==> config.mk <==
export PLATFORM = ihp-sg13g2
export DESIGN_NAME = seq_detect_param
export DESIGN_NICKNAME = d
export VERILOG_FILES = /design/src/rtl/seq_detect_pkg.sv /design/src/rtl/seq_detect_param_sat_counter.sv /design/src/rtl/seq_detect_param.sv
export SDC_FILE = /design/constraint.sdc
export NUM_CORES = 1
export LEC_CHECK = 0
export BUFFER_PORTS_ARGS = -buffer_cell sg13g2_buf_2
export CAP_MARGIN = 20
export CORE_ASPECT_RATIO = 1.25
export CORE_UTILIZATION = 38
export DETAILED_ROUTE_END_ITERATION = 6
export PLACE_DENSITY_LB_ADDON = 0.12
export SYNTH_ARGS = -nofsm -noshare
export SYNTH_HDL_FRONTEND = slang
export SYNTH_SLANG_ARGS = --single-unit
==> constraint.sdc <==
create_clock -name clk -period 1.4 [get_ports clk]
set_clock_uncertainty 0.05 [all_clocks]
set_input_delay 0.07 -clock clk [delete_from_list [all_inputs] [get_ports clk]]
set_output_delay 0.07 -clock clk [all_outputs]
set_load 0.005 [all_outputs]
==> src/rtl/seq_detect_pkg.sv <==
// Shared defaults and sizing helpers for the parameterised serial pattern detector.
package seq_detect_pkg;

  localparam int          DEF_MAX_LEN     = 8;
  localparam int          DEF_CNT_W       = 8;
  localparam logic [15:0] DEF_RST_PATTERN = 16'h000B;
  localparam int          DEF_RST_LEN     = 4;
  localparam bit          DEF_RST_OVERLAP = 1'b1;

  // Width needed to hold a length value 0..max_len inclusive.
  function automatic int len_width(input int max_len);
    return $clog2(max_len) + 1;
  endfunction

endpackage

==> src/rtl/seq_detect_param_sat_counter.sv <==
// Saturating up-counter with synchronous clear; holds at all-ones instead of wrapping.
module sat_counter #(
  parameter int W = 8
) (
  input  logic         clk,
  input  logic         rst_n,
  input  logic         clr,
  input  logic         inc,
  output logic [W-1:0] q
);

  always_ff @(posedge clk or negedge rst_n) begin
    if (!rst_n) begin
      q <= '0;
    end else if (clr) begin
      q <= '0;
    end else if (inc && (q != {W{1'b1}})) begin
      q <= q + W'(1);
    end
  end

endmodule

==> src/rtl/seq_detect_param.sv <==
// Serial pattern detector with runtime-loadable pattern, length and overlap mode.
module seq_detect_param
  import seq_detect_pkg::*;
#(
  parameter int                  MAX_LEN     = DEF_MAX_LEN,
  parameter int                  CNT_W       = DEF_CNT_W,
  parameter logic [MAX_LEN-1:0]  RST_PATTERN = MAX_LEN'(DEF_RST_PATTERN),
  parameter int                  RST_LEN     = DEF_RST_LEN,
  parameter bit                  RST_OVERLAP = DEF_RST_OVERLAP
) (
  input  logic                           clk,
  input  logic                           rst_n,
  input  logic                           x,
  input  logic                           x_valid,
  input  logic                           cfg_load,
  input  logic [MAX_LEN-1:0]             cfg_pattern,
  input  logic [len_width(MAX_LEN)-1:0]  cfg_len,
  input  logic                           cfg_overlap,
  output logic                           op,
  output logic [CNT_W-1:0]               match_cnt,
  output logic                           cfg_err
);

  localparam int LW = len_width(MAX_LEN);

  logic [MAX_LEN-1:0] pattern;
  logic [LW-1:0]      len;
  logic               overlap;
  logic [MAX_LEN-1:0] hist;
  logic [LW-1:0]      fill;

  logic [MAX_LEN-1:0] hist_nxt;
  logic [LW-1:0]      fill_inc;
  logic [MAX_LEN-1:0] mask;
  logic               match;

  // Data path: x is consumed on every edge where x_valid is high; there is no
  // ready/back-pressure, and a concurrent cfg_load discards the sample.
  always_comb begin
    hist_nxt = {hist[MAX_LEN-2:0], x};
    fill_inc = (fill >= len) ? len : fill + LW'(1);
    mask     = '0;
    for (int i = 0; i < MAX_LEN; i++) begin
      mask[i] = (i < int'(len));
    end
    match = x_valid && !cfg_load && !cfg_err && (fill_inc == len) &&
            (((hist_nxt ^ pattern) & mask) == '0);
  end

  always_ff @(posedge clk or negedge rst_n) begin
    if (!rst_n) begin
      pattern <= RST_PATTERN;
      len     <= LW'(RST_LEN);
      overlap <= RST_OVERLAP;
      cfg_err <= 1'b0;
      hist    <= '0;
      fill    <= '0;
      op      <= 1'b0;
    end else if (cfg_load) begin
      pattern <= cfg_pattern;
      len     <= cfg_len;
      overlap <= cfg_overlap;
      cfg_err <= (cfg_len == '0) || (cfg_len > LW'(MAX_LEN));
      hist    <= '0;
      fill    <= '0;
      op      <= 1'b0;
    end else if (x_valid) begin
      hist <= hist_nxt;
      // Non-overlap restarts the fill so the next match needs len fresh bits.
      fill <= (match && !overlap) ? '0 : fill_inc;
      op   <= match;
    end else begin
      op <= 1'b0;
    end
  end

  sat_counter #(.W(CNT_W)) u_cnt (
    .clk   (clk),
    .rst_n (rst_n),
    .clr   (cfg_load),
    .inc   (match),
    .q     (match_cnt)
  );

endmodule

# Word level (Yosys, flattened, before mapping)
# Cells that the tools add are included.
dict set report totals {
  ff_bits 34
  input_bits 18
  output_inout_bits 10
  wordCells 48
}
dict set report op_classes {
  add_sub_neg 2
  magnitude_cmp 10
  n_eq_ne 2
  muxes 10
  bitwise 2
  n_reduce_logical 14
}
# cell count
set op_table {}
lappend op_table {{< comparator 3 x 4 -> 1 bit, first input constant} 4}
lappend op_table {{2-to-1 mux 4 bit} 4}
lappend op_table {{2-to-1 mux 8 bit} 2}
lappend op_table {{2-to-1 mux 7 bit} 2}
lappend op_table {{adder 8 x 1 -> 8 bit, second input constant} 1}
lappend op_table {{bitwise AND 8 bit} 1}
lappend op_table {{logical NOT 8 bit} 1}
lappend op_table {{< comparator 1 x 4 -> 1 bit, first input constant} 2}
lappend op_table {{< comparator 2 x 4 -> 1 bit, first input constant} 2}
lappend op_table {{!= test 8 bit, second input constant} 1}
lappend op_table {{bitwise XOR 8 bit} 1}
lappend op_table {{logical AND 1 bit} 6}
lappend op_table {{adder 4 x 1 -> 4 bit, second input constant} 1}
lappend op_table {{equality test 4 bit} 1}
lappend op_table {{>= comparator 4 bit} 1}
lappend op_table {{> comparator 4 bit, second input constant} 1}
lappend op_table {{logical NOT 4 bit} 1}
lappend op_table {{nonzero test 2 bit} 2}
lappend op_table {{logical NOT 1 bit} 3}
lappend op_table {{2-to-1 mux 1 bit} 2}
lappend op_table {{logical OR 1 bit} 1}

# Logic depth before layout (Yosys ltp)
# Gate-level depths: netlist of run 1.
dict set report depth {
  depth_word 9
  depth_mapped 9
  depth_no_buf 7
}

# Modules after synthesis
# From an unflattened synthesis of run 1, not the netlist that was laid out.
dict set report unflattened {
  hier_cells 194
  hier_area_um2 3302.1
}
# mod n_inst cells_each area_each_um2 seq_area_each_um2
set by_module_without_submodules {}
lappend by_module_without_submodules {seq_detect_param 1 151 2581.8 1273.7}
lappend by_module_without_submodules {sat_counter 1 43 720.3 391.9}

# Least setup slack after synthesis of run 1
# No wires, ideal clock.
dict set report synth_path {
  path_kind {reg-to-reg}
  from {reg hist[3]}
  to {reg u_cnt.q[4]}
  setup_ns 0.117
  arrival_ns 1.177
  t_required_ns 1.233
  slack_ns 0.056
  path_stages_with_launch 9
  path_buffers 1
  period_less_slack_ns 1.344
  path_cell_list {dfrbpq_1 > xor2_1 > or4_1 > a221oi_1 > and4_1 > o21ai_1 > buf_4 > or4_1 > nand2_1}
}
dict set report synth_via {
  elab_chain_len 6
}
# element line_no
set synth_lines {}
lappend synth_lines {{start, declared} seq_detect_param.sv:29} ;# logic [MAX_LEN-1:0] hist;
lappend synth_lines {{start signal, assigned} seq_detect_param.sv:68} ;# hist <= hist_nxt;
lappend synth_lines {{bitwise XOR 8 bit} seq_detect_param.sv:47} ;# (((hist_nxt ^ pattern) & mask) == '0);
lappend synth_lines {{bitwise AND 8 bit} seq_detect_param.sv:47}
lappend synth_lines {{logical NOT 8 bit} seq_detect_param.sv:47}
lappend synth_lines {{logical AND 1 bit} seq_detect_param.sv:46} ;# match = x_valid && !cfg_load && !cfg_err && (fill_inc == len) &&
lappend synth_lines {{logical AND 1 bit} seq_detect_param_sat_counter.sv:17} ;# end else if (inc && (q != {W{1'b1}})) begin
lappend synth_lines {{nonzero test 2 bit (no line)} -}
lappend synth_lines {{end signal, assigned} seq_detect_param_sat_counter.sv:18} ;# q <= q + W'(1);
lappend synth_lines {{end, declared} seq_detect_param_sat_counter.sv:9} ;# output logic [W-1:0] q
# Every way passes these cells.
# A chain may end at the register's enable or synchronous reset.

# Final worst setup path of run 1
dict set report layout_path {
  from {reg pattern[4]}
  to {reg u_cnt.q[1]}
}
dict set report layout_via {
  elab_chain_len 6
}
# element line_no
set layout_lines {}
lappend layout_lines {{start, declared} seq_detect_param.sv:26} ;# logic [MAX_LEN-1:0] pattern;
lappend layout_lines {{start signal, assigned} seq_detect_param.sv:60} ;# pattern <= cfg_pattern;
lappend layout_lines {{bitwise XOR 8 bit} seq_detect_param.sv:47}
lappend layout_lines {{bitwise AND 8 bit} seq_detect_param.sv:47}
lappend layout_lines {{logical NOT 8 bit} seq_detect_param.sv:47}
lappend layout_lines {{logical AND 1 bit} seq_detect_param.sv:46}
lappend layout_lines {{logical AND 1 bit} seq_detect_param_sat_counter.sv:17}
lappend layout_lines {{nonzero test 2 bit (no line)} -}
# Every way passes these cells.

==> flow_metrics.env, run 1 <==
export IMPL_startpoint="pattern[4]"
export IMPL_power_share_clock=0.220
export IMPL_overflow=0
export IMPL_syn_cell_area_um2=3450
export IMPL_synth_top_area_share=0.482
export IMPL_drive_above_1_share=0.171
export IMPL_drt_iter0_drc=77
export IMPL_min_period_over_period=1.04
export IMPL_grt_setup_unrepaired="true"
export IMPL_pwr_share_seq=0.638
export IMPL_hold_viol=0
export IMPL_violations="negative setup slack"
export IMPL_core_region_area_um2=8670
export IMPL_fp_dieArea_um2=17000
export IMPL_status="complete, but fails checks"
export IMPL_powerDensity_nw_per_um2=483
export IMPL_grt_metal4_usage=0
export IMPL_cp_cell_sequence="xor2_1, or4_1, a221oi_1, and4_1, o21ai_1, buf_2, or3_1, a21oi_2"
export IMPL_wirelength_um=6880
export IMPL_drv_fanout=0
export IMPL_clock_fmax_mhz=687
export IMPL_fp_dieH_um=142
export IMPL_rr_startpoint="pattern[4]"
export IMPL_area_delta_synth_final_pct=30.8
export IMPL_post_dp_cell_area_um2=4060
export IMPL_startpoint_type="register"
export IMPL_synth_simple_gate_area_frac=0.232
export IMPL_ys_ff_latch=34
export IMPL_tapCellCount=0
export IMPL_num_antenna_cells=0
export IMPL_stdcell_count=327
export IMPL_routed_via_density=5.56
export IMPL_p_leak_nw=279
export IMPL_setup_viol=6
export IMPL_setup_slack_ns=-0.0551
export IMPL_finalWeightedCongestion=0.470
export IMPL_antenna_found_initial=0
export IMPL_ir_worst_vdd_mv=9.87
export IMPL_die_x_um=120
export IMPL_critPathKind="reg -> reg"
export IMPL_drt_pass1_iter_count=4
export IMPL_wl_per_cell_um=21.0
export IMPL_top_usage_layer="Metal2"
export IMPL_worst_path_max_fanout=8
export IMPL_grt_pass1_vias=1874
export IMPL_hold_class="in -> async"
export IMPL_synth_xor_xnor_area_share=0.0504
export IMPL_hold_slack_ns=0.0272
export IMPL_maxCapViolations=0
export IMPL_final_cell_area_um2=4520
export IMPL_grt_max_degree=9
export IMPL_worstPathArrival_ns=1.51
export IMPL_use_metal2=0.160
export IMPL_switching_share=0.186
export IMPL_path_depth=8
export IMPL_p_int_mw=1.77
export IMPL_synthTopCellsByArea="dfrbpq_1, nand2_1, a21oi_1"
export IMPL_synth_compound_area_frac=0.139
export IMPL_syn_nets=233
export IMPL_cts_root_buf="buf_4"
export IMPL_slew_viol_final=0
export IMPL_timing_rr_end="u_cnt.q[1]"
export IMPL_grt_pass1_wl_um=11300
export IMPL_cp_buffers_inverters=1
export IMPL_reg2reg_depth=8
export IMPL_row_count=27
export IMPL_drtAntennaViolNets=0
export IMPL_yosys_warnings=1
export IMPL_dp_cells=295
export IMPL_muxShareOfSynthArea=0.0420
export IMPL_clk_pin_slew_ns=0.04
export IMPL_slowest_stage="or4_1"
export IMPL_crit_end="u_cnt.q[1]"
export IMPL_yosys_area_top_type="dfrbpq_1"
export IMPL_clk_path_buf_depth=2
export IMPL_critPathCaptureType="register"
export IMPL_yosysSeqAreaShare=0.482
export IMPL_synth_distinct_cells=30
export IMPL_fin_crit_ns=1.46
export IMPL_final_common_cell="buf_1"
export IMPL_max_stage_delay_ns=0.21
export IMPL_slew_headroom=0.921
export IMPL_cts_tree="done"
export IMPL_numCtsBuffers=9
export IMPL_netlist_instances=215
export IMPL_start_util=0.398
export IMPL_combPwrFrac=0.142
export IMPL_p_sw_mw=0.405
export IMPL_cp_required_ns=1.45
export IMPL_cts_htree_levels=3
export IMPL_drc=0
export IMPL_avgSynthCellArea_um2=16.1
export IMPL_grt_use_metal3=0.0906
export IMPL_nets=341
export IMPL_cts_sinks=34
export IMPL_gr_usage_all_layers=0.0608
export IMPL_fill_cells=521
export IMPL_vias=1818
export IMPL_layout_common_cells="buf_1, buf_2, nand2_1"
export IMPL_finalSetupTns_ns=-0.229
export IMPL_num_io_pins=28
export IMPL_clock_latency_ns=0.23
export IMPL_rrSetupSlack_ns=-0.06
export IMPL_dp_hpwl_um=5230
export IMPL_io_buffers=27
export IMPL_crit_family="simple AND/OR/NAND/NOR gates"
export IMPL_finalPower_mw=2.18
export IMPL_worst_slew_pin_slew_ns=0.199
export IMPL_synth_comb_area_leader="simple AND/OR/NAND/NOR gates"
==> Yosys cell counts (all sizes together) <==
cell type / n
and4: 2
buf: 11
dfrbpq: 34
and3: 1
inv: 11
xor2: 8
a21oi: 23
or4: 2
xnor2: 4
o21ai: 19
nand2: 31
nand2b: 10
mux2: 8
nor4: 1
a22oi: 2
a221oi: 5
nor2b: 5
nor3: 3
nand3b: 2
or2: 4
and2: 2
nor2: 11
nand4: 4
or3: 4
nand3: 8
==> metal layers <==
metal   up-vias  wire length [um]
Metal2      807              4130
Metal5        -                 0
Metal4        0                89
Metal3       20              2650
Metal1      991                 -
==> what timing repair did <==
action                     CTS  global route
pin swaps                    6             7
hold buffers                14             1
hold endpoints to repair    14             1
gates resized for setup      4             6
setup endpoints to repair    8            13
setup buffers                3             1
==> final cells by class <==
| type | instances | area [um2] | area share |
|---|---|---|---|
| clock buffers | 9 | 131 | 0.0289 |
| clock inverters | 6 | 32.7 | 0.00723 |
| inverters | 11 | 59.9 | 0.0133 |
| multi-input cells | 159 | 1620 | 0.358 |
| flip-flops and latches | 34 | 1670 | 0.371 |
| repair buffers | 108 | 1000 | 0.222 |
==> per-stage QoR <==
stage / utilization / setup slack, ns
after floorplan: - / 0.0556
after global placement: 0.469 / -0.0326
after detailed placement: 0.469 / -0.0575
after CTS: 0.517 / -0.0675
after global routing: 0.521 / -0.162
final: 0.521 / -0.0551
==> power by group through the flow <==
stage	combinational [mW]	clock, mW	sequential, mW
2_1_floorplan	0.170	0	1.40
3_3_place_gp	0.281	0	1.40
3_5_place_dp	0.280	0	1.40
4_1_cts	0.306	0.503	1.39
5_1_grt	0.344	0.547	1.40
6_report	0.310	0.479	1.39
==> worst min path at each step <==
| stage | startpoint | to | cells past startpoint |
|---|---|---|---|
| 2_1_floorplan | cfg_len[2] | len[2] | 1 |
| 3_3_place_gp | cfg_pattern[0] | pattern[0] | 2 |
| 3_5_place_dp | cfg_pattern[0] | pattern[0] | 2 |
| 4_1_cts | cfg_load | cfg_err | 3 |
| 5_1_grt | rst_n | pattern[5] | 1 |
| 6_report | rst_n | pattern[5] | 1 |
==> cell families after synthesis <==
kind of cell,after synthesis
xor+xnor,12
compound gates,49
simple gates,90
buf+inv,22
mux,8
flops,34
==> state kept, by name, indices dropped and copies added, names as in the netlist <==
signal and cells:
fill 4, op 1, cfg_err 1, pattern 8, len 4, u_cnt.q 8, hist 7, overlap 1
Power figures use the tool's default switching activity.
==> run 2, diff against run 1 <==
==> constraint.sdc (replaced) <==
create_clock -name clk -period 1.7 [get_ports clk]
set_clock_uncertainty 0.05 [all_clocks]
set_input_delay 0.085 -clock clk [delete_from_list [all_inputs] [get_ports clk]]
set_output_delay 0.085 -clock clk [all_outputs]
set_load 0.005 [all_outputs]
==> flow_metrics.env, run 2 (same netlist as run 1, synthesis figures left out) <==
export IMPL_nets=298
export IMPL_num_io_pins=28
export IMPL_post_route_util=0.478
export IMPL_fp_dieArea_um2=17000
export IMPL_drc=0
export IMPL_finalWeightedCongestion=0.461
export IMPL_cp_cell_sequence="xor2_1, or4_1, a221oi_1, and4_1, o21ai_1, buf_1, or3_1, a21oi_1"
export IMPL_core_region_area_um2=8670
export IMPL_hold_viol=0
export IMPL_cp_required_ns=1.75
export IMPL_metal3_length_um=2550
export IMPL_routed_via_density=5.95
export IMPL_vias=1689
export IMPL_drv_fanout=0
export IMPL_clk_path_buf_depth=2
export IMPL_ir_worst_vdd_mv=12.5
export IMPL_wl_per_cell_um=23.3
export IMPL_drt_iter0_drc=110
export IMPL_maxCapViolations=0
export IMPL_setup_slack_ns=0.144
export IMPL_worst_path_max_fanout=8
export IMPL_grt_setup_unrepaired="false"
export IMPL_startpoint="hist[4]"
export IMPL_drtAntennaViolNets=0
export IMPL_final_common_cell="dfrbpq_1"
export IMPL_stdcell_count=284
export IMPL_gr_usage_all_layers=0.0588
export IMPL_p_leak_nw=302
export IMPL_rr_startpoint="hist[4]"
export IMPL_hold_class="in -> async"
export IMPL_drive_above_1_share=0.137
export IMPL_slew_viol_final=0
export IMPL_hold_slack_ns=0.0355
export IMPL_setup_viol=0
export IMPL_critPathCaptureType="register"
export IMPL_grt_pass1_vias=1736
export IMPL_clock_latency_ns=0.23
export IMPL_crit_family="simple AND/OR/NAND/NOR gates"
export IMPL_status="complete, no violations"
export IMPL_fin_crit_ns=1.56
export IMPL_finalSetupTns_ns=0
export IMPL_wl_metal2_um=3950
export IMPL_wirelength_um=6610
export IMPL_layout_common_cells="dfrbpq_1, nand2_1, buf_2"
export IMPL_dp_worst_setup_slack_ns=0.169
export IMPL_slew_headroom=0.913
export IMPL_critPathKind="reg -> reg"
export IMPL_start_util=0.398
export IMPL_min_period_over_period=0.915
export IMPL_cp_buffers_inverters=1
export IMPL_cts_root_buf="buf_4"
export IMPL_fp_dieH_um=142
export IMPL_max_stage_delay_ns=0.22
export IMPL_antenna_found_initial=0
export IMPL_cts_tree="done"
export IMPL_numCtsBuffers=9
export IMPL_slowest_stage="dfrbpq_1"
export IMPL_clk_pin_slew_ns=0.04
export IMPL_drt_pass1_iter_count=4
export IMPL_grt_max_degree=9
export IMPL_clock_fmax_mhz=643
export IMPL_row_count=27
export IMPL_overflow=0
export IMPL_dp_hpwl_um=4850
export IMPL_worst_slew_pin_slew_ns=0.218
export IMPL_final_cell_area_um2=4150
export IMPL_fill_cells=527
export IMPL_highest_layer="Metal4"
export IMPL_num_antenna_cells=0
export IMPL_io_buffers=27
export IMPL_cts_sinks=34
export IMPL_powerDensity_nw_per_um2=425
export IMPL_tapCellCount=0
export IMPL_wl_metal4_um=117
export IMPL_top_regs="pattern: 8 flops, u_cnt.q: 8 flops, hist: 7 flops"
export IMPL_worstPathArrival_ns=1.61
export IMPL_startpoint_type="register"
export IMPL_post_cts_setup_buffer_count=0
export IMPL_finalPower_mw=1.76
export IMPL_dp_cells=254
export IMPL_die_x_um=120
export IMPL_cts_htree_levels=3
export IMPL_post_dp_cell_area_um2=3740
export IMPL_area_delta_synth_final_pct=20.1
export IMPL_grt_pass1_wl_um=10800
-- run 2: cell types whose count changed in the layout (fill, tap and decap cells not counted), sizes merged --
cell	previous run	this run
buf	102	59
-- run 2: cell type report --
class | count | area [um2] | share of cell area
clock inverters | 6 | 32.7 | 0.00787
clock buffers | 9 | 131 | 0.0315
inverters | 11 | 59.9 | 0.0144
multi-input cells | 159 | 1600 | 0.386
repair buffers | 65 | 659 | 0.159
flip-flops and latches | 34 | 1670 | 0.402
-- run 2: final timing paths --
path | cells past startpoint | to | slack, ns
max | 8 | u_cnt.q[3] | 0.14
min | 1 | hist[5] | 0.04
max reg2reg | 8 | u_cnt.q[3] | 0.14
min reg2reg | 2 | overlap | 0.26
max in group asynchronous | 3 | u_cnt.q[0] | 1.07
min in group clk | 4 | fill[0] | 0.18
-- run 2: what timing repair did --
action / CTS / global route
hold buffers: 15 / 0
endpoints found under the hold margin: 15 / 0
resized for setup: 0 / 0
-- run 2: power by group --
group	total, mW	internal [mW]	switching (mW)
clock network	0.402	0.204	0.198
logic	0.212	0.106	0.106
registers	1.15	1.12	0.0287
-- run 2: worst register-to-register path: cells and delay by family, from the launching register on --
kind	cells	stage delay (ns)
buf+inv	1	0.17
flops	1	0.22
compound gates	3	0.30
xor+xnor	1	0.12
simple gates	3	0.57
-- run 2: metal layers --
metal | up-vias | global-route usage
Metal5 | - | 0
Metal4 | 0 | 0
Metal3 | 29 | 0.0790
Metal2 | 756 | 0.166
Metal1 | 904 | -
==> run 3, diff against run 2 <==
==> constraint.sdc (replaced) <==
create_clock -name clk -period 2 [get_ports clk]
set_clock_uncertainty 0.05 [all_clocks]
set_input_delay 0.1 -clock clk [delete_from_list [all_inputs] [get_ports clk]]
set_output_delay 0.1 -clock clk [all_outputs]
set_load 0.005 [all_outputs]
==> flow_metrics.env, run 3 (same netlist as run 1, synthesis figures left out) <==
export IMPL_drc=0
export IMPL_fp_dieH_um=142
export IMPL_setup_viol=0
export IMPL_finalPower_mw=1.49
export IMPL_gr_usage_all_layers=0.0554
export IMPL_seq_area_um2=1670
export IMPL_crit_family="compound AO/OA/AOI/OAI gates"
export IMPL_fp_dieArea_um2=17000
export IMPL_grt_max_degree=9
export IMPL_rr_startpoint="len[0]"
export IMPL_dp_hpwl_um=4800
export IMPL_grt_setup_unrepaired="false"
export IMPL_post_route_util=0.462
export IMPL_hold_path_end="pattern[5]"
export IMPL_ir_worst_vdd_mv=2.69
export IMPL_num_io_pins=28
export IMPL_grt_pass1_vias=1682
export IMPL_wirelength_um=6310
export IMPL_slew_viol_final=0
export IMPL_area_delta_synth_final_pct=15.9
export IMPL_clock_fmax_mhz=612
export IMPL_clock_latency_ns=0.23
export IMPL_grt_pass1_wl_um=10300
export IMPL_worst_path_most_repeated_cell="o21ai_1"
export IMPL_reg2reg_depth=8
export IMPL_drive_above_1_share=0.143
export IMPL_final_common_cell="dfrbpq_1"
export IMPL_row_count=27
export IMPL_rrSetupSlack_ns=0.37
export IMPL_cts_sinks=34
export IMPL_worst_slew_pin_slew_ns=0.317
export IMPL_die_x_um=120
export IMPL_multi_input_area_um2=1600
export IMPL_finalSetupTns_ns=0
export IMPL_cts_root_buf="buf_4"
export IMPL_cp_buffers_inverters=1
export IMPL_critPathKind="reg -> reg"
export IMPL_drtAntennaViolNets=0
export IMPL_core_region_area_um2=8670
export IMPL_cp_required_ns=2.05
export IMPL_min_path_cells=2
export IMPL_io_buffers=27
export IMPL_cts_resized_gates=0
export IMPL_vias=1671
export IMPL_slew_headroom=0.873
export IMPL_layout_common_cells="dfrbpq_1, nand2_1, buf_2"
export IMPL_nets=287
export IMPL_max_stage_delay_ns=0.30
export IMPL_antenna_found_initial=0
export IMPL_worstPathArrival_ns=1.68
export IMPL_critPathCaptureType="register"
export IMPL_drt_iter0_drc=88
export IMPL_num_antenna_cells=0
export IMPL_routed_via_density=6.12
export IMPL_top_regs="pattern: 8 flops, u_cnt.q: 8 flops, hist: 7 flops"
export IMPL_startpoint_type="register"
export IMPL_cts_tree="done"
export IMPL_powerDensity_nw_per_um2=372
export IMPL_drt_pass1_iter_count=4
export IMPL_worst_path_max_fanout=7
export IMPL_maxCapViolations=0
export IMPL_cts_htree_levels=3
export IMPL_hold_class="in -> reg"
export IMPL_drv_fanout=0
export IMPL_min_period_over_period=0.817
export IMPL_timing_rr_end="u_cnt.q[1]"
export IMPL_slowest_stage="o21ai_1"
export IMPL_status="complete, no violations"
export IMPL_hold_path_startpoint="cfg_pattern[5]"
export IMPL_fill_cells=539
export IMPL_wl_per_cell_um=23.1
export IMPL_overflow=0
export IMPL_cp_cell_sequence="nand2b_1, a221oi_1, and2_1, a21oi_2, o21ai_1, buf_1, o21ai_1, a21oi_1"
export IMPL_clk_pin_slew_ns=0.04
export IMPL_finalWeightedCongestion=0.463
export IMPL_numCtsBuffers=9
export IMPL_fin_crit_ns=1.63
export IMPL_p_leak_nw=306
export IMPL_hold_viol=0
export IMPL_tapCellCount=0
export IMPL_start_util=0.398
export IMPL_clk_path_buf_depth=2
[run 3: power breakdown]
part / internal (mW) / switching (mW)
registers: 0.952 / 0.0245
logic: 0.0813 / 0.0870
clock network: 0.174 / 0.169
[run 3: layout make-up]
type	count	share of cell area
clock buffers	9	0.0326
clock inverters	6	0.00816
multi-input cells	159	0.400
repair buffers	54	0.129
flip-flops and latches	34	0.416
inverters	11	0.0150
[run 3: worst max-delay path by stage]
stage               depth (start not counted)  startpoint         end  slack [ns]
floorplan                                   8     hist[3]  u_cnt.q[4]        0.66
global placement                            9      len[1]  u_cnt.q[1]        0.39
detailed placement                          8     hist[3]  u_cnt.q[1]        0.40
CTS                                         8     hist[4]  u_cnt.q[1]        0.38
global route                                8      len[0]  u_cnt.q[1]        0.19
finish                                      8      len[0]  u_cnt.q[1]        0.37
[run 3: metal layers]
metal	routed length [um]	global-route usage	up-vias	share of wire
Metal5	0	0	-	0
Metal3	2570	0.0835	33	0.41
Metal1	-	-	881	-
Metal2	3500	0.145	757	0.56
Metal4	242	0	0	0.038
[run 3: repair_timing]
action | 4_1_cts | 5_1_grt
hold buffers | 5 | 3
setup buffers | 0 | 0
endpoints found under the hold margin | 5 | 3
[run 3: through the flow]
stage / cell area [um2] / setup slack [ns] / cells / hold WS, ns
after floorplan: 3450 / 0.656 / 215 / 0.122
after global placement: 3710 / 0.393 / 250 / 0.183
after detailed placement: 3710 / 0.400 / 250 / 0.183
after CTS: 3960 / 0.382 / 270 / 0.000933
after global routing: 4000 / 0.189 / 273 / 0.00719
final: 4000 / 0.366 / 273 / 0.0168
